--- src/rtl/mem_stage_pkg.sv ---
// Shared constants for the memory-access stage: opcodes, access sizes and FSM states.
package mem_stage_pkg;

  localparam logic [6:0] LOAD_OPCODE  = 7'b0000011;
  localparam logic [6:0] STORE_OPCODE = 7'b0100011;
  localparam logic [6:0] RTYPE_OPCODE = 7'b0110011;
  localparam logic [6:0] ITYPE_OPCODE = 7'b0010011;
  localparam logic [6:0] LUI_OPCODE   = 7'b0110111;
  localparam logic [6:0] AUIPC_OPCODE = 7'b0010111;
  localparam logic [6:0] JAL_OPCODE   = 7'b1101111;
  localparam logic [6:0] JALR_OPCODE  = 7'b1100111;

  localparam logic [2:0] FUNCT3_B  = 3'b000;
  localparam logic [2:0] FUNCT3_H  = 3'b001;
  localparam logic [2:0] FUNCT3_W  = 3'b010;
  localparam logic [2:0] FUNCT3_BU = 3'b100;
  localparam logic [2:0] FUNCT3_HU = 3'b101;

  typedef enum logic [1:0] {
    IDLE     = 2'd0,
    REQ      = 2'd1,
    WAIT_RSP = 2'd2,
    DONE     = 2'd3
  } mem_state_e;

  // Non-memory opcodes that produce a register result.
  function automatic logic writes_rd(input logic [6:0] op);
    return (op == RTYPE_OPCODE) || (op == ITYPE_OPCODE) ||
           (op == LUI_OPCODE)   || (op == AUIPC_OPCODE) ||
           (op == JAL_OPCODE)   || (op == JALR_OPCODE);
  endfunction

endpackage

--- src/rtl/mem_stage_if.sv ---
// Data-memory request/response port between the memory stage (master) and the memory (slave).
interface mem_stage_if #(
  parameter int DWIDTH = 32,
  parameter int AWIDTH = 32
);
  logic              req_valid;
  logic              req_ready;
  logic              req_we;
  logic [AWIDTH-1:0] req_addr;
  logic [DWIDTH-1:0] req_wdata;
  logic [3:0]        req_be;
  logic              rsp_valid;
  logic [DWIDTH-1:0] rsp_rdata;

  modport master (
    output req_valid, req_we, req_addr, req_wdata, req_be,
    input  req_ready, rsp_valid, rsp_rdata
  );

  modport slave (
    input  req_valid, req_we, req_addr, req_wdata, req_be,
    output req_ready, rsp_valid, rsp_rdata
  );
endinterface

--- src/rtl/mem_stage_lane_align.sv ---
// Combinational lane logic: store byte-enable/data steering, load lane extraction with
// sign/zero extension, and misalignment (including illegal size) detection.
module mem_lane_align
  import mem_stage_pkg::*;
#(
  parameter int DWIDTH = 32
) (
  input  logic [1:0]        addr_i,
  input  logic [2:0]        funct3_i,
  input  logic              is_store_i,
  input  logic [DWIDTH-1:0] rs2_i,
  input  logic [DWIDTH-1:0] rdata_i,
  output logic [3:0]        be_o,
  output logic [DWIDTH-1:0] wdata_o,
  output logic [DWIDTH-1:0] ld_data_o,
  output logic              misalign_o
);

  logic [7:0]  byte_v;
  logic [15:0] half_v;

  assign byte_v = rdata_i[{addr_i, 3'b000} +: 8];
  assign half_v = rdata_i[{addr_i[1], 4'b0000} +: 16];

  always_comb begin
    misalign_o = 1'b1;
    ld_data_o  = '0;
    unique case (funct3_i)
      FUNCT3_B: begin
        misalign_o = 1'b0;
        ld_data_o  = {{(DWIDTH-8){byte_v[7]}}, byte_v};
      end
      FUNCT3_BU: begin
        misalign_o = 1'b0;
        ld_data_o  = {{(DWIDTH-8){1'b0}}, byte_v};
      end
      FUNCT3_H: begin
        misalign_o = addr_i[0];
        ld_data_o  = {{(DWIDTH-16){half_v[15]}}, half_v};
      end
      FUNCT3_HU: begin
        misalign_o = addr_i[0];
        ld_data_o  = {{(DWIDTH-16){1'b0}}, half_v};
      end
      FUNCT3_W: begin
        misalign_o = (addr_i != 2'b00);
        ld_data_o  = rdata_i;
      end
      default: begin
        misalign_o = 1'b1;
        ld_data_o  = '0;
      end
    endcase
  end

  // Loads always fetch the full word; only stores need narrowed enables.
  always_comb begin
    be_o    = 4'b1111;
    wdata_o = '0;
    if (is_store_i) begin
      unique case (funct3_i)
        FUNCT3_B: begin
          be_o    = 4'b0001 << addr_i;
          wdata_o = {(DWIDTH/8){rs2_i[7:0]}};
        end
        FUNCT3_H: begin
          be_o    = 4'b0011 << {addr_i[1], 1'b0};
          wdata_o = {(DWIDTH/16){rs2_i[15:0]}};
        end
        FUNCT3_W: begin
          be_o    = 4'b1111;
          wdata_o = rs2_i;
        end
        default: begin
          be_o    = 4'b0000;
          wdata_o = '0;
        end
      endcase
    end
  end

endmodule

--- src/rtl/mem_stage.sv ---
// Memory-access stage: takes the ALU result from execute, performs loads/stores over the
// data-memory port and hands one result per instruction to writeback.
module mem_stage
  import mem_stage_pkg::*;
#(
  parameter int DWIDTH = 32,
  parameter int AWIDTH = 32
) (
  input  logic              clk,
  input  logic              reset_n,
  input  logic              ex_valid_i,
  output logic              ex_ready_o,
  input  logic [DWIDTH-1:0] ex_res_i,
  input  logic [DWIDTH-1:0] ex_rs2_i,
  input  logic [6:0]        ex_opcode_i,
  input  logic [2:0]        ex_funct3_i,
  input  logic [4:0]        ex_rd_i,
  input  logic [AWIDTH-1:0] ex_pc_i,
  mem_stage_if.master       dmem,
  output logic              wb_valid_o,
  input  logic              wb_ready_i,
  output logic [DWIDTH-1:0] wb_data_o,
  output logic [4:0]        wb_rd_o,
  output logic              wb_we_o,
  output logic [AWIDTH-1:0] wb_pc_o,
  output logic              wb_misalign_o
);

  mem_state_e        state_q, state_d;
  logic [DWIDTH-1:0] res_q, res_d;
  logic [DWIDTH-1:0] rs2_q, rs2_d;
  logic [6:0]        opcode_q, opcode_d;
  logic [2:0]        funct3_q, funct3_d;
  logic [4:0]        rd_q, rd_d;
  logic [AWIDTH-1:0] pc_q, pc_d;
  logic [DWIDTH-1:0] wb_data_q, wb_data_d;
  logic              wb_we_q, wb_we_d;
  logic              misalign_q, misalign_d;

  logic              in_idle, in_req, is_store_q, ex_is_mem;
  logic [1:0]        al_addr;
  logic [2:0]        al_funct3;
  logic [3:0]        al_be;
  logic [DWIDTH-1:0] al_wdata, al_ld_data;
  logic              al_misalign;
  logic [AWIDTH-1:0] addr_full;

  assign in_idle    = (state_q == IDLE);
  assign in_req     = (state_q == REQ);
  assign is_store_q = (opcode_q == STORE_OPCODE);
  assign ex_is_mem  = (ex_opcode_i == LOAD_OPCODE) || (ex_opcode_i == STORE_OPCODE);

  // While idle the checker looks at the incoming instruction so misalignment is known at accept.
  assign al_addr   = in_idle ? ex_res_i[1:0] : res_q[1:0];
  assign al_funct3 = in_idle ? ex_funct3_i   : funct3_q;

  mem_lane_align #(.DWIDTH(DWIDTH)) u_align (
    .addr_i     (al_addr),
    .funct3_i   (al_funct3),
    .is_store_i (is_store_q),
    .rs2_i      (rs2_q),
    .rdata_i    (dmem.rsp_rdata),
    .be_o       (al_be),
    .wdata_o    (al_wdata),
    .ld_data_o  (al_ld_data),
    .misalign_o (al_misalign)
  );

  always_ff @(posedge clk) begin
    if (!reset_n) begin
      state_q    <= IDLE;
      res_q      <= '0;
      rs2_q      <= '0;
      opcode_q   <= '0;
      funct3_q   <= '0;
      rd_q       <= '0;
      pc_q       <= '0;
      wb_data_q  <= '0;
      wb_we_q    <= 1'b0;
      misalign_q <= 1'b0;
    end else begin
      state_q    <= state_d;
      res_q      <= res_d;
      rs2_q      <= rs2_d;
      opcode_q   <= opcode_d;
      funct3_q   <= funct3_d;
      rd_q       <= rd_d;
      pc_q       <= pc_d;
      wb_data_q  <= wb_data_d;
      wb_we_q    <= wb_we_d;
      misalign_q <= misalign_d;
    end
  end

  always_comb begin
    state_d    = state_q;
    res_d      = res_q;
    rs2_d      = rs2_q;
    opcode_d   = opcode_q;
    funct3_d   = funct3_q;
    rd_d       = rd_q;
    pc_d       = pc_q;
    wb_data_d  = wb_data_q;
    wb_we_d    = wb_we_q;
    misalign_d = misalign_q;
    unique case (state_q)
      IDLE: begin
        if (ex_valid_i) begin
          res_d      = ex_res_i;
          rs2_d      = ex_rs2_i;
          opcode_d   = ex_opcode_i;
          funct3_d   = ex_funct3_i;
          rd_d       = ex_rd_i;
          pc_d       = ex_pc_i;
          misalign_d = 1'b0;
          if (!ex_is_mem) begin
            wb_data_d = ex_res_i;
            wb_we_d   = writes_rd(ex_opcode_i) && (ex_rd_i != 5'd0);
            state_d   = DONE;
          end else if (al_misalign) begin
            wb_data_d  = '0;
            wb_we_d    = 1'b0;
            misalign_d = 1'b1;
            state_d    = DONE;
          end else begin
            wb_data_d = '0;
            wb_we_d   = 1'b0;
            state_d   = REQ;
          end
        end
      end
      REQ: begin
        if (dmem.req_ready) begin
          state_d = is_store_q ? DONE : WAIT_RSP;
        end
      end
      WAIT_RSP: begin
        if (dmem.rsp_valid) begin
          wb_data_d = al_ld_data;
          wb_we_d   = (rd_q != 5'd0);
          state_d   = DONE;
        end
      end
      DONE: begin
        if (wb_ready_i) begin
          misalign_d = 1'b0;
          state_d    = IDLE;
        end
      end
      default: state_d = IDLE;
    endcase
  end

  assign addr_full = AWIDTH'(res_q);

  assign ex_ready_o     = in_idle;
  assign dmem.req_valid = in_req;
  assign dmem.req_we    = in_req && is_store_q;
  assign dmem.req_addr  = in_req ? {addr_full[AWIDTH-1:2], 2'b00} : '0;
  assign dmem.req_wdata = in_req ? al_wdata : '0;
  assign dmem.req_be    = in_req ? al_be : 4'b0000;

  assign wb_valid_o    = (state_q == DONE);
  assign wb_data_o     = wb_data_q;
  assign wb_we_o       = wb_we_q;
  assign wb_rd_o       = rd_q;
  assign wb_pc_o       = pc_q;
  assign wb_misalign_o = misalign_q;

endmodule
--- src/flat_wrapper.sv ---
// flat-port wrapper written by rule: the top's interface ports become plain ports
module mem_stage_flat import mem_stage_pkg::*;
#(
  parameter int DWIDTH = 32,
  parameter int AWIDTH = 32
)
  (clk, reset_n, ex_valid_i, ex_ready_o, ex_res_i, ex_rs2_i, ex_opcode_i, ex_funct3_i, ex_rd_i, ex_pc_i, wb_valid_o, wb_ready_i, wb_data_o, wb_rd_o, wb_we_o, wb_pc_o, wb_misalign_o, dmem_req_valid, dmem_req_we, dmem_req_addr, dmem_req_wdata, dmem_req_be, dmem_req_ready, dmem_rsp_valid, dmem_rsp_rdata);
  mem_stage_if #(.DWIDTH(DWIDTH), .AWIDTH(AWIDTH)) dmem_i ();
  input  logic clk;
  input  logic reset_n;
  input  logic ex_valid_i;
  output logic ex_ready_o;
  input  logic [DWIDTH-1:0] ex_res_i;
  input  logic [DWIDTH-1:0] ex_rs2_i;
  input  logic [6:0] ex_opcode_i;
  input  logic [2:0] ex_funct3_i;
  input  logic [4:0] ex_rd_i;
  input  logic [AWIDTH-1:0] ex_pc_i;
  output logic wb_valid_o;
  input  logic wb_ready_i;
  output logic [DWIDTH-1:0] wb_data_o;
  output logic [4:0] wb_rd_o;
  output logic wb_we_o;
  output logic [AWIDTH-1:0] wb_pc_o;
  output logic wb_misalign_o;
  output wire logic [$bits(dmem_i.req_valid)-1:0] dmem_req_valid;
  output wire logic [$bits(dmem_i.req_we)-1:0] dmem_req_we;
  output wire logic [$bits(dmem_i.req_addr)-1:0] dmem_req_addr;
  output wire logic [$bits(dmem_i.req_wdata)-1:0] dmem_req_wdata;
  output wire logic [$bits(dmem_i.req_be)-1:0] dmem_req_be;
  input wire logic [$bits(dmem_i.req_ready)-1:0] dmem_req_ready;
  input wire logic [$bits(dmem_i.rsp_valid)-1:0] dmem_rsp_valid;
  input wire logic [$bits(dmem_i.rsp_rdata)-1:0] dmem_rsp_rdata;
  assign dmem_req_valid = dmem_i.req_valid;
  assign dmem_req_we = dmem_i.req_we;
  assign dmem_req_addr = dmem_i.req_addr;
  assign dmem_req_wdata = dmem_i.req_wdata;
  assign dmem_req_be = dmem_i.req_be;
  assign dmem_i.req_ready = dmem_req_ready;
  assign dmem_i.rsp_valid = dmem_rsp_valid;
  assign dmem_i.rsp_rdata = dmem_rsp_rdata;
  mem_stage #(.DWIDTH(DWIDTH), .AWIDTH(AWIDTH)) u_core (.clk(clk), .reset_n(reset_n), .ex_valid_i(ex_valid_i), .ex_ready_o(ex_ready_o), .ex_res_i(ex_res_i), .ex_rs2_i(ex_rs2_i), .ex_opcode_i(ex_opcode_i), .ex_funct3_i(ex_funct3_i), .ex_rd_i(ex_rd_i), .ex_pc_i(ex_pc_i), .dmem(dmem_i), .wb_valid_o(wb_valid_o), .wb_ready_i(wb_ready_i), .wb_data_o(wb_data_o), .wb_rd_o(wb_rd_o), .wb_we_o(wb_we_o), .wb_pc_o(wb_pc_o), .wb_misalign_o(wb_misalign_o));
endmodule
--- config.mk ---
export PLATFORM = asap7
export DESIGN_NAME = mem_stage_flat
export DESIGN_NICKNAME = d
export VERILOG_FILES = /design/src/rtl/mem_stage_pkg.sv /design/src/rtl/mem_stage_if.sv /design/src/rtl/mem_stage_lane_align.sv /design/src/rtl/mem_stage.sv /design/src/flat_wrapper.sv
export SDC_FILE = /design/constraint.sdc
export NUM_CORES = 1
export LEC_CHECK = 0
export ABC_AREA = 0
export BUFFER_PORTS_ARGS = -buffer_cell BUFx2_ASAP7_75t_R
export CORE_ASPECT_RATIO = 0.9
export CORE_MARGIN = 0.75
export CORE_UTILIZATION = 40
export CORNER = TC
export DETAILED_ROUTE_END_ITERATION = 8
export PLACE_DENSITY = 0.65
export SYNTH_ARGS = -nofsm -noshare
export SYNTH_HDL_FRONTEND = slang
export SYNTH_SLANG_ARGS = --single-unit
--- constraint.sdc ---
# times in ps, capacitances in fF
create_clock -name clk -period 300 [get_ports clk]
set_input_delay 30 -clock clk [delete_from_list [all_inputs] [get_ports clk]]
set_output_delay 30 -clock clk [all_outputs]
set_load 5 [all_outputs]
## Word-level counts from Yosys, hierarchy flattened

Cells that the tools add are included.

| cells by class | value |
|---|---|
| equal/unequal tests | 20 |
| shifts and indexed selects | 4 |
| mux-type cells | 32 |
| reduce and logical (&&, ||, !) cells | 21 |

Operator list:

| operator | number |
|---|---|
| 32-bit 2-to-1 mux | 6 |
| 32-bit case mux with 5 select lines | 1 |
| 32-bit case mux with 3 select lines | 1 |
| 32-bit case mux with 2 select lines | 1 |
| 32-bit by 6-bit variable part select with 16-bit output | 1 |
| 32-bit by 6-bit variable part select with 8-bit output | 1 |
| 7-bit by 6-bit == test with 1-bit output (second input constant) | 4 |
| 7-bit by 5-bit == test with 1-bit output (second input constant) | 2 |
| 7-bit == test (second input constant) | 2 |
| 2-bit 2-to-1 mux | 7 |
| 4-bit case mux with 3 select lines | 1 |
| 5-bit nonzero test | 2 |
| 1-bit 2-to-1 mux | 8 |
| 4-bit 2-to-1 mux | 2 |
| 2-bit case mux with 4 select lines | 1 |
| 7-bit by 2-bit == test with 1-bit output (second input constant) | 1 |
| 3-bit == test (second input constant) | 2 |
| 1-bit logical OR | 6 |
| 2-bit inequality test (second input constant) | 3 |
| 3-bit AND reduction | 2 |
| 2-bit nonzero test | 3 |
| 2-bit == test (second input constant) | 2 |
| 1-bit case mux with 2 select lines | 2 |
| 4-bit AND reduction | 1 |
| other kinds (13) | 15 |

| word-level totals | value |
|---|---|
| register bits | 147 |
| input port bits | 149 |
| output and inout bits | 143 |
| word-level logic and storage cells | 87 |

## Logic depth before layout (Yosys ltp)

Gate-level depths: netlist (run 1).

| depth | value |
|---|---|
| word-level depth | 10 |
| depth in mapped cells | 10 |
| mapped depth without buffers | 7 |

## Modules after synthesis

From an unflattened synthesis (run 1), not the netlist that was laid out.

| second synthesis, totals | value |
|---|---|
| cell total of the unflattened synthesis | 935 |
| area, all modules | 115.998 um2 |

Modules (own cells, without submodules):

| module | instances | cells an instance | area an instance (um2) | seq. area each (um2) |
|---|---|---|---|---|
| mem_stage | 1 | 731 | 95.280 | 42.865 |
| mem_lane_align | 1 | 204 | 20.718 | 0.000 |

## Worst setup path after synthesis (run 1)

OpenSTA, ideal clock, no wires.

| timing | value |
|---|---|
| path type | register to output |
| start | reg u_core.state_q[0] |
| end | out dmem_req_wdata[31] |
| arrival time | 329.6 ps |
| data required time | 270.0 ps |
| slack | -59.6 ps |
| stages on the path, launching flop included | 11 |
| buffers on the path | 4 |
| cell sequence | DFFHQNx1 BUFx6f NAND2x2 BUFx4f OR3x1 NAND2x1 BUFx2 AO21x1 NAND2x1 BUFx2 AOI21x1 |

| on the way | value |
|---|---|
| cells in the longest elaborated chain, start to end | 6 |
| elaborated cells between the ends (all ways) | 9 |
| those cells by class | eq/ne: 3; mux: 4; reduce/logical: 2 |

RTL lines:

| item | line | RTL |
|---|---|---|
| start, declared | mem_stage.sv:29 | `mem_state_e state_q, state_d;` |
| start signal, assigned | mem_stage.sv:82 | `state_q <= state_d;` |
| 2-bit logical NOT | mem_stage.sv:48 | `assign in_idle = (state_q == IDLE);` |
| 3-bit 2-to-1 mux | mem_stage.sv:55 | `assign al_funct3 = in_idle ? ex_funct3_i : funct3_q;` |
| 3-bit by 2-bit == test with 1-bit output (tied with other cells) | mem_stage_lane_align.sv:61 | `unique case (funct3_i)` |
| 32-bit case mux with 3 select lines | mem_stage_lane_align.sv:61 |  |
| 32-bit 2-to-1 mux | mem_stage_lane_align.sv:60 | `if (is_store_i) begin` |
| 32-bit 2-to-1 mux (*) | mem_stage.sv:160 | `assign dmem.req_wdata = in_req ? al_wdata : '0;` |
| end, declared | flat_wrapper.sv:29 | `output wire logic [$bits(dmem_i.req_wdata)-1:0] dmem_req_wdata;` |

Mark *: on every way between the ends. The rest lies on a longest branch, timed or not.

## Worst setup path after layout (run 1)

Ends and elaborated chain as after synthesis.

==> results of run 1 <==
## layer usage
metal	track usage	up-vias
M1	-	4528
M2	0.286	6268
M3	0.237	899
M4	0.0503	193
M5	0.0325	0
M6	0	0
M7	0	-
## final timing paths
| check | from | end | slack [ps] | depth (start not counted) |
|---|---|---|---|---|
| setup / recovery | u_core.state_q[0] | dmem_req_wdata[31] | -110 | 9 |
| hold / removal | dmem_rsp_rdata[21] | u_core.wb_data_o[21] | 5 | 3 |
| setup reg to reg | u_core.state_q[0] | u_core.wb_data_o[26] | -52 | 9 |
| hold reg to reg | u_core.opcode_q[2] | u_core.opcode_q[2] | 83 | 2 |
## flip-flops by register name, indices dropped and copies added (netlist names)
register	count
u_core.state_q	2
u_core.wb_misalign_o	1
u_core.funct3_q	3
u_core.addr_full	32
u_core.wb_we_o	1
u_core.wb_pc_o	32
u_core.opcode_q	7
u_core.wb_data_o	32
u_core.wb_rd_o	5
u_core.rs2_q	32
## area by class of cell
| cell class | count | share of cell area |
|---|---|---|
| Timing Repair Buffer | 654 | 0.316 |
| Multi-Input combinational cell | 611 | 0.371 |
| Tap cell | 118 | 0.0189 |
| Sequential cell | 147 | 0.236 |
| Inverter | 87 | 0.0214 |
| Tie cell | 2 | 0.000482 |
| Clock buffer | 18 | 0.0210 |
| Clock inverter | 14 | 0.0146 |
## power by group through the flow
stage               logic, W  registers [W]  clock network [W]
floorplan            0.00147        0.00100                  0
global placement     0.00188        0.00102                  0
detailed placement   0.00189        0.00102                  0
CTS                  0.00212       0.000995           0.000591
global route         0.00234        0.00102           0.000606
finish               0.00227        0.00101           0.000585
## repair_timing
| action | 4_1_cts | 5_1_grt |
|---|---|---|
| hold buffers | 242 | 4 |
| endpoints found under the setup margin | 205 | 160 |
| setup buffers | 19 | 16 |
| gates cloned | 8 | 3 |
| endpoints found under the hold margin | 142 | 4 |
| resized for setup | 147 | 129 |
| pin swaps | 25 | 30 |
## synth_stat cells (all sizes together)
cell type    n
AND2        18
AND3        35
AND4         3
AND5         2
AO21        88
AO22         3
AO221       19
AO31         1
AO32        25
AOI21       19
AOI22       18
BUF         86
DFFHQN     147
INV         87
NAND2       94
NAND3        1
NOR2        55
NOR3         1
OA21        39
OA211      140
OA22         3
OAI21        2
OAI22       17
OR2          6
OR3         15
OR4          2
OR5          3
TIELO        1
## worst max-delay path, stage by stage, from the launching register on
cell      delay [ps]
DFFHQNx1          64
NAND2x2           20
BUFx6f            24
OR3x1             38
BUFx3             25
AO221x1           35
BUFx6f            24
OA22x2            27
AOI21x1           12
BUFx3             25
## logic make-up after synthesis
| family | count (synthesis) | share of synthesized area |
|---|---|---|
| buffers and inverters | 173 | 0.0897 |
| AO/OA/AOI/OAI | 374 | 0.362 |
| AND/OR/NAND/NOR | 235 | 0.180 |
| flip-flops | 147 | 0.367 |
| other | 1 | 0.000375 |
## metrics by stage
stage	TNS [ps]	worst slack, ps
final	-5929	-110
after global routing	-7094	-121
after global placement	-3945	-32.1
after CTS	-5774	-112
after detailed placement	-4362	-37.0
after floorplan	-943	-33.9
==> impl_metrics.ini, run 1 <==
[final_layout]
fill_cells = 1432
final_nets = 1669
syn_to_final_growth_pct = 55.5
multiInputGateArea_um2 = 67.4
regArea_um2 = 42.9
layout-drive-gt1-share = 0.622
mostFrequentLayoutCell = BUFx2
fin_util = 0.634
layout.cells.non_filler = 1651
diodes = 0
layout_common_cells = BUFx2 (474), DFFHQNx1 (147), OA211x2 (140)
design_area_um2 = 182

[cts]
clkSlewWorstSetupHoldPaths_ps = 18
root_buffer = BUFx4
clockBufferDepth = 2
numCtsBuffers = 17
cts_num_sinks = 147
insertion_delay_ps = 85
cts_htree_levels = 4
cts_tree = done

[timing]
fin_ws_ps = -110
rsz0062_at_grt = true
hold_slack_ps = 4.59
timing.fmax_mhz = 2440
setup-violations-final = 115
tightest_slew_ps = 123
fin_crit_ps = 410
maxSlewViolCount = 0
relSlewSlack = 0.615
post-route-period-util = 1.37
clock_skew_ps = 5.46
hold_violations = 0

[power_and_ir_drop]
fin_total_pwr_w = 0.00386
clkPwrFrac = 0.152
p_leak_nw = 179
internal_power_w = 0.00230
switchingPower_w = 0.00156
seq_power_share = 0.261
comb_power_share = 0.587
irDropWorstVdd_mv = 8.21
p_sw_frac = 0.405
power_density_mw_per_mm2 = 21200

[drt]
wl_m3_mm = 1.74
drc = 0
initialDrtViolationCount = 333
wl_mm = 3.72
viasPerCell = 7.20
first_pass_iters = 4
top_layer = M5
dr_total_vias = 11888
ant_nets = 0
wl_m4_um = 477
wl_per_cell_um = 2.25
wl_m2_mm = 1.37

[yosys]
synth.distinct_cells = 34
yosysSeqAreaShare = 0.367
synth_area_um2 = 117
synth_area_leader_cell = DFFHQNx1
netlist_instances = 930
yosysTopAreaCellShare = 0.367
synth_area_leaders = DFFHQNx1 (37%), OA211x2 (14%), NAND2x1 (6.9%)
yosys_warnings = 1
ys_ff_latch = 147
syn_area_per_cell_um2 = 0.126

[setup_path]
path_max_fanout = 6
crit_path_end_kind = primary output
startpoint_type = flip-flop
critical_path_class = reg2out
crit_required_ps = 270
crit_arrival_ps = 380

[floorplanning]
die-width_um = 19.5
die_area_um2 = 345
core_um2 = 286
initial_utilization = 0.408
die_height_um = 17.7
num_rows = 59
io_pins = 292

[place]
placed_cells = 1336
dpl_cell_area_um2 = 145
numPortBuffers = 289
dpl.hpwl_mm = 2.48
gp_congestion = 0.595

[global_route]
grt_pass1_vias = 11191
grt_max_degree = 79
track_usage = 0.124
grt_pass1_wl_mm = 5.56
grt_overflow = 0

[run_status]
violations = setup timing
status = finished with violations

[run]
cap_violations = 0

[hold_path]
worst_hold_path_type = in2reg
No activity file was read; power rests on OpenSTA's default activity.
==> inputs of run 2 (changes only) <==
Settings changed: SETUP_SLACK_MARGIN set to 50.0.
==> run 2 against run 1 <==
  * Largest power group unchanged
  * Largest cell class unchanged
  * Register-to-register slack gained 5 ps
  * Sequential power is essentially flat
  * Critical endpoint unchanged
  * Wire length down 1.6%
  * Clock power increased by 3%
  * The flow still finishes with violations (setup timing)
  * Cell count grew 0.73%
  * Count of clock-buffer cells in the layout rose by 1
==> impl_metrics.ini, run 2 (synthesis results as in run 1) <==
[final_layout]
diodes = 0
syn_to_final_growth_pct = 54.9
layout.cells.non_filler = 1663
fin_util = 0.631
layout_common_cells = BUFx2 (478), DFFHQNx1 (147), OA211x2 (140)
mostFrequentLayoutCell = BUFx2
layout-drive-gt1-share = 0.613
final_nets = 1681
fill_cells = 1499
design_area_um2 = 181

[timing]
post-route-period-util = 1.36
timing.fmax_mhz = 2450
fin_crit_ps = 409
maxSlewViolCount = 0
clock_skew_ps = 5.52
relSlewSlack = 0.629
tightest_slew_ps = 119
setup-violations-final = 101
fin_ws_ps = -109
rsz0062_at_grt = true
hold_violations = 0

[floorplanning]
io_pins = 292
initial_utilization = 0.408
core_um2 = 286
die_height_um = 17.7
num_rows = 59
die_area_um2 = 345
die-width_um = 19.5

[cts]
insertion_delay_ps = 86
root_buffer = BUFx4
cts_tree = done
cts_num_sinks = 147
clockBufferDepth = 2
clkSlewWorstSetupHoldPaths_ps = 17
cts_htree_levels = 4
numCtsBuffers = 17

[setup_path]
cp_slowest_cell = DFFHQNx1
startpoint_type = flip-flop
crit_path_end_kind = primary output
slowest_delay_ps = 61
cp_cell_sequence = NAND2x2, INVx3, OR3x1, BUFx3, AO221x1, BUFx6f, OA22x2, AOI21x1, BUFx3
crit_required_ps = 270
reg2reg_from = u_core.state_q[0]
cp_top_family = buffers and inverters
worstSetupStartpoint = u_core.state_q[0]
cp_common_cell = BUFx3
crit_buf_inv = 4
path_max_fanout = 8
critical_path_class = reg2out
crit_arrival_ps = 379

[drt]
first_pass_iters = 4
dr_total_vias = 11891
wl_m2_mm = 1.35
top_layer = M5
wl_m4_um = 412
viasPerCell = 7.15
wl_per_cell_um = 2.20
wl_m3_mm = 1.75
initialDrtViolationCount = 235
wl_mm = 3.66
ant_nets = 0
drc = 0

[global_route]
track_usage = 0.125
grt_pass1_wl_mm = 5.59
grt_pass1_vias = 11087
grt_max_degree = 51
grt_overflow = 0

[place]
pre_cts_ws_ps = -29.5
numPortBuffers = 289
dpl.hpwl_mm = 2.50
placed_cells = 1345
gp_congestion = 0.578
dpl_cell_area_um2 = 146

[run_status]
violations = setup timing
status = finished with violations

[run]
cap_violations = 0

[power_and_ir_drop]
irDropWorstVdd_mv = 8.03
power_density_mw_per_mm2 = 21300
p_leak_nw = 178

[hold_path]
min-delay-start = dmem_rsp_rdata[14]
worst_hold_path_type = in2reg
## run 2: changes by cell type in the layout (fill, tap and decap cells not counted), moves of 4 or more
cell | before | now
BUFx12f | 11 | 15
BUFx6f | 78 | 65
NOR2x2 | 36 | 17
BUFx4f | 2 | 7
NOR2x1 | 19 | 38
BUFx3 | 84 | 100
BUFx2 | 474 | 478
## run 2: worst min-delay path, stage by stage
cell,delay (ps)
BUFx2,17
AO221x1,25
OA211x2,30
## run 2: layout make-up
cell class / count / area (um^2) / area share
multi-input cells: 611 / 66.2 / 0.366
repair buffers: 666 / 57.9 / 0.320
flip-flops and latches: 147 / 42.9 / 0.237
clock buffers: 19 / 4.01 / 0.0222
inverters: 87 / 3.91 / 0.0216
well taps: 118 / 3.44 / 0.0190
clock inverters: 13 / 2.36 / 0.0131
tie cells: 2 / 0.0875 / 0.000484
## run 2: report_power, final
group	switching (W)	total, W	internal [W]
combinational	0.00113	0.00225	0.00112
clock	0.000289	0.000601	0.000312
sequential	0.000118	0.000994	0.000877
## run 2: routing by layer
layer,global-route usage,up-vias
M1,-,4552
M2,0.282,6268
M3,0.250,890
M4,0.0456,181
M5,0.0307,0
M6,0,0
M7,0,-
## run 2: final timing paths
path | to | slack [ps] | depth (start not counted)
worst max-delay path | dmem_req_wdata[31] | -109 | 9
worst min-delay path | u_core.wb_data_o[14] | 5 | 3
worst max register to register | u_core.wb_data_o[30] | -47 | 9
worst min register to register | u_core.opcode_q[3] | 82 | 2
## run 2: what timing repair did
action	CTS	global route
endpoints found under the setup margin	210	216
hold buffers	247	4
setup buffers	23	3
cloned	8	1
hold endpoints to repair	143	4
gates resized for setup	155	54
pin swaps	29	22
## run 2: per-stage QoR
| stage | setup TNS, ps | hold slack (ps) | power, W |
|---|---|---|---|
| global placement | -1078 | 65.7 | 0.00292 |
| finish | -5674 | 4.90 | 0.00385 |
| detailed placement | -1208 | 65.9 | 0.00292 |
| floorplan | -923 | 49.4 | 0.00248 |
| global route | -6860 | 0.264 | 0.00396 |
| CTS | -5072 | 0.433 | 0.00379 |
==> inputs of run 3 (changes only) <==
Settings changed: PLACE_DENSITY 0.65 to 0.74, SLEW_MARGIN set to 40.
==> run 3 against run 2 <==
  * The run still ends with setup timing unresolved
  * Clock power grew 3.5%
  * Wire length up 10%
  * Total power rose by 7.0%
  * Global-route usage rose by 0.84 points
  * Critical path depth up 1
  * Critical path type unchanged
==> impl_metrics.ini, run 3 (synthesis results as in run 1) <==
[final_layout]
layout-drive-gt1-share = 0.646
multiInputGateArea_um2 = 68.4
mostFrequentLayoutCell = BUFx2
final_nets = 1714
fill_cells = 1246
fin_util = 0.665
diodes = 0
layout_common_cells = BUFx2 (472), DFFHQNx1 (147), OA211x2 (140)
regArea_um2 = 42.9
syn_to_final_growth_pct = 63.3

[power_and_ir_drop]
irDropWorstVdd_mv = 8.39
comb_power_share = 0.602
switchingPower_w = 0.00162
seq_power_share = 0.247
internal_power_w = 0.00250
clkPwrFrac = 0.151
p_leak_nw = 197
p_sw_frac = 0.393
power_density_mw_per_mm2 = 21600

[place]
numPortBuffers = 289
pre_cts_ws_ps = -26.1
gp_congestion = 0.589
dpl.hpwl_mm = 2.52

[global_route]
grt_pass1_wl_mm = 5.97
grt_max_degree = 68
grt_overflow = 0
track_usage = 0.133
grt_pass1_vias = 11445

[run_status]
status = finished with violations
violations = setup timing

[drt]
initialDrtViolationCount = 291
dr_total_vias = 12490
first_pass_iters = 4
ant_nets = 0
wl_mm = 4.04
wl_per_cell_um = 2.38
drc = 0
viasPerCell = 7.36

[cts]
root_buffer = BUFx4
clockBufferDepth = 2
cts_tree = done
insertion_delay_ps = 86
cts_num_sinks = 147
numCtsBuffers = 17
cts_htree_levels = 4
clkSlewWorstSetupHoldPaths_ps = 16

[floorplanning]
initial_utilization = 0.408
core_um2 = 286
num_rows = 59
io_pins = 292
die_height_um = 17.7
die_area_um2 = 345
die-width_um = 19.5

[setup_path]
cp_slowest_cell = DFFHQNx1
crit_required_ps = 270
startpoint_type = flip-flop
crit_arrival_ps = 384
crit_path_end_kind = primary output
critical_path_class = reg2out
cp_cell_sequence = NAND2x2, BUFx6f, BUFx3, OR2x6, BUFx3, AND2x4, AND2x4, NAND2x2, OAI22x1, BUFx3
slowest_delay_ps = 63
cp_top_family = simple AND/OR/NAND/NOR gates
path_max_fanout = 5
crit_buf_inv = 4
cp_common_cell = BUFx3

[timing]
clock_skew_ps = 6.94
rsz0062_at_grt = true
hold_violations = 0
setup-violations-final = 213
relSlewSlack = 0.716
tightest_slew_ps = 90.9
fin_crit_ps = 414
maxSlewViolCount = 0
timing.fmax_mhz = 2420
post-route-period-util = 1.38
fin_ws_ps = -114

[hold_path]
worst_hold_path_type = in2reg

[run]
cap_violations = 0
## run 3: path summary, 6_finish.rpt
check                     start                    to  slack (ps)  cells after the start
max           u_core.state_q[0]    dmem_req_wdata[23]        -114                     10
min              dmem_req_ready     u_core.state_q[1]           3                      4
max reg2reg   u_core.state_q[0]  u_core.wb_data_o[29]         -55                     10
min reg2reg  u_core.opcode_q[3]    u_core.opcode_q[3]          82                      2
## run 3: worst min-delay path: stages
cell    delay (ps)
BUFx2           17
AO21x1          20
AND3x1          16
AO32x1          19
## run 3: timing repair
action | in CTS | in global routing
endpoints found under the hold margin | 140 | 13
resized for setup | 285 | 71
pin swaps | 49 | 38
endpoints found under the setup margin | 214 | 217
hold buffers | 239 | 13
gates cloned | 14 | 4
setup buffers | 19 | 24
## run 3: per-layer routing
| metal | GRT usage | routed length, um | part of all wire |
|---|---|---|---|
| M7 | 0 | 0 | 0 |
| M6 | 0 | 0 | 0 |
| M3 | 0.274 | 2010 | 0.50 |
| M5 | 0.0395 | 169 | 0.042 |
| M2 | 0.296 | 1370 | 0.34 |
| M4 | 0.0389 | 493 | 0.12 |
## run 3: cell type report
cell class,count,area share
tap,118,0.0180
timing repair buffer,699,0.345
tie,2,0.000459
sequential,147,0.225
inverter,87,0.0204
clock inverter,10,0.00734
multi-input combinational,611,0.359
clock buffer,22,0.0253
## run 3: power groups by stage
stage / Combinational, W / Clock (W) / Sequential, W
floorplan: 0.00148 / 0 / 0.00100
global placement: 0.00192 / 0 / 0.00102
detailed placement: 0.00193 / 0 / 0.00102
CTS: 0.00228 / 0.000625 / 0.00101
global route: 0.00256 / 0.000642 / 0.00102
finish: 0.00248 / 0.000622 / 0.00102
## run 3: metrics by stage
stage               cell area [um^2]  total power, W  instances  setup TNS [ps]  hold WS, ps
finish                           191         0.00412       1696           -7894         2.60
global route                     191         0.00422       1696           -9589        0.904
CTS                              183         0.00391       1654           -5502       0.0447
detailed placement               147         0.00295       1350            -990         65.8
global placement                 147         0.00294       1350            -796         65.6
floorplan                        119         0.00248        931            -923         49.4
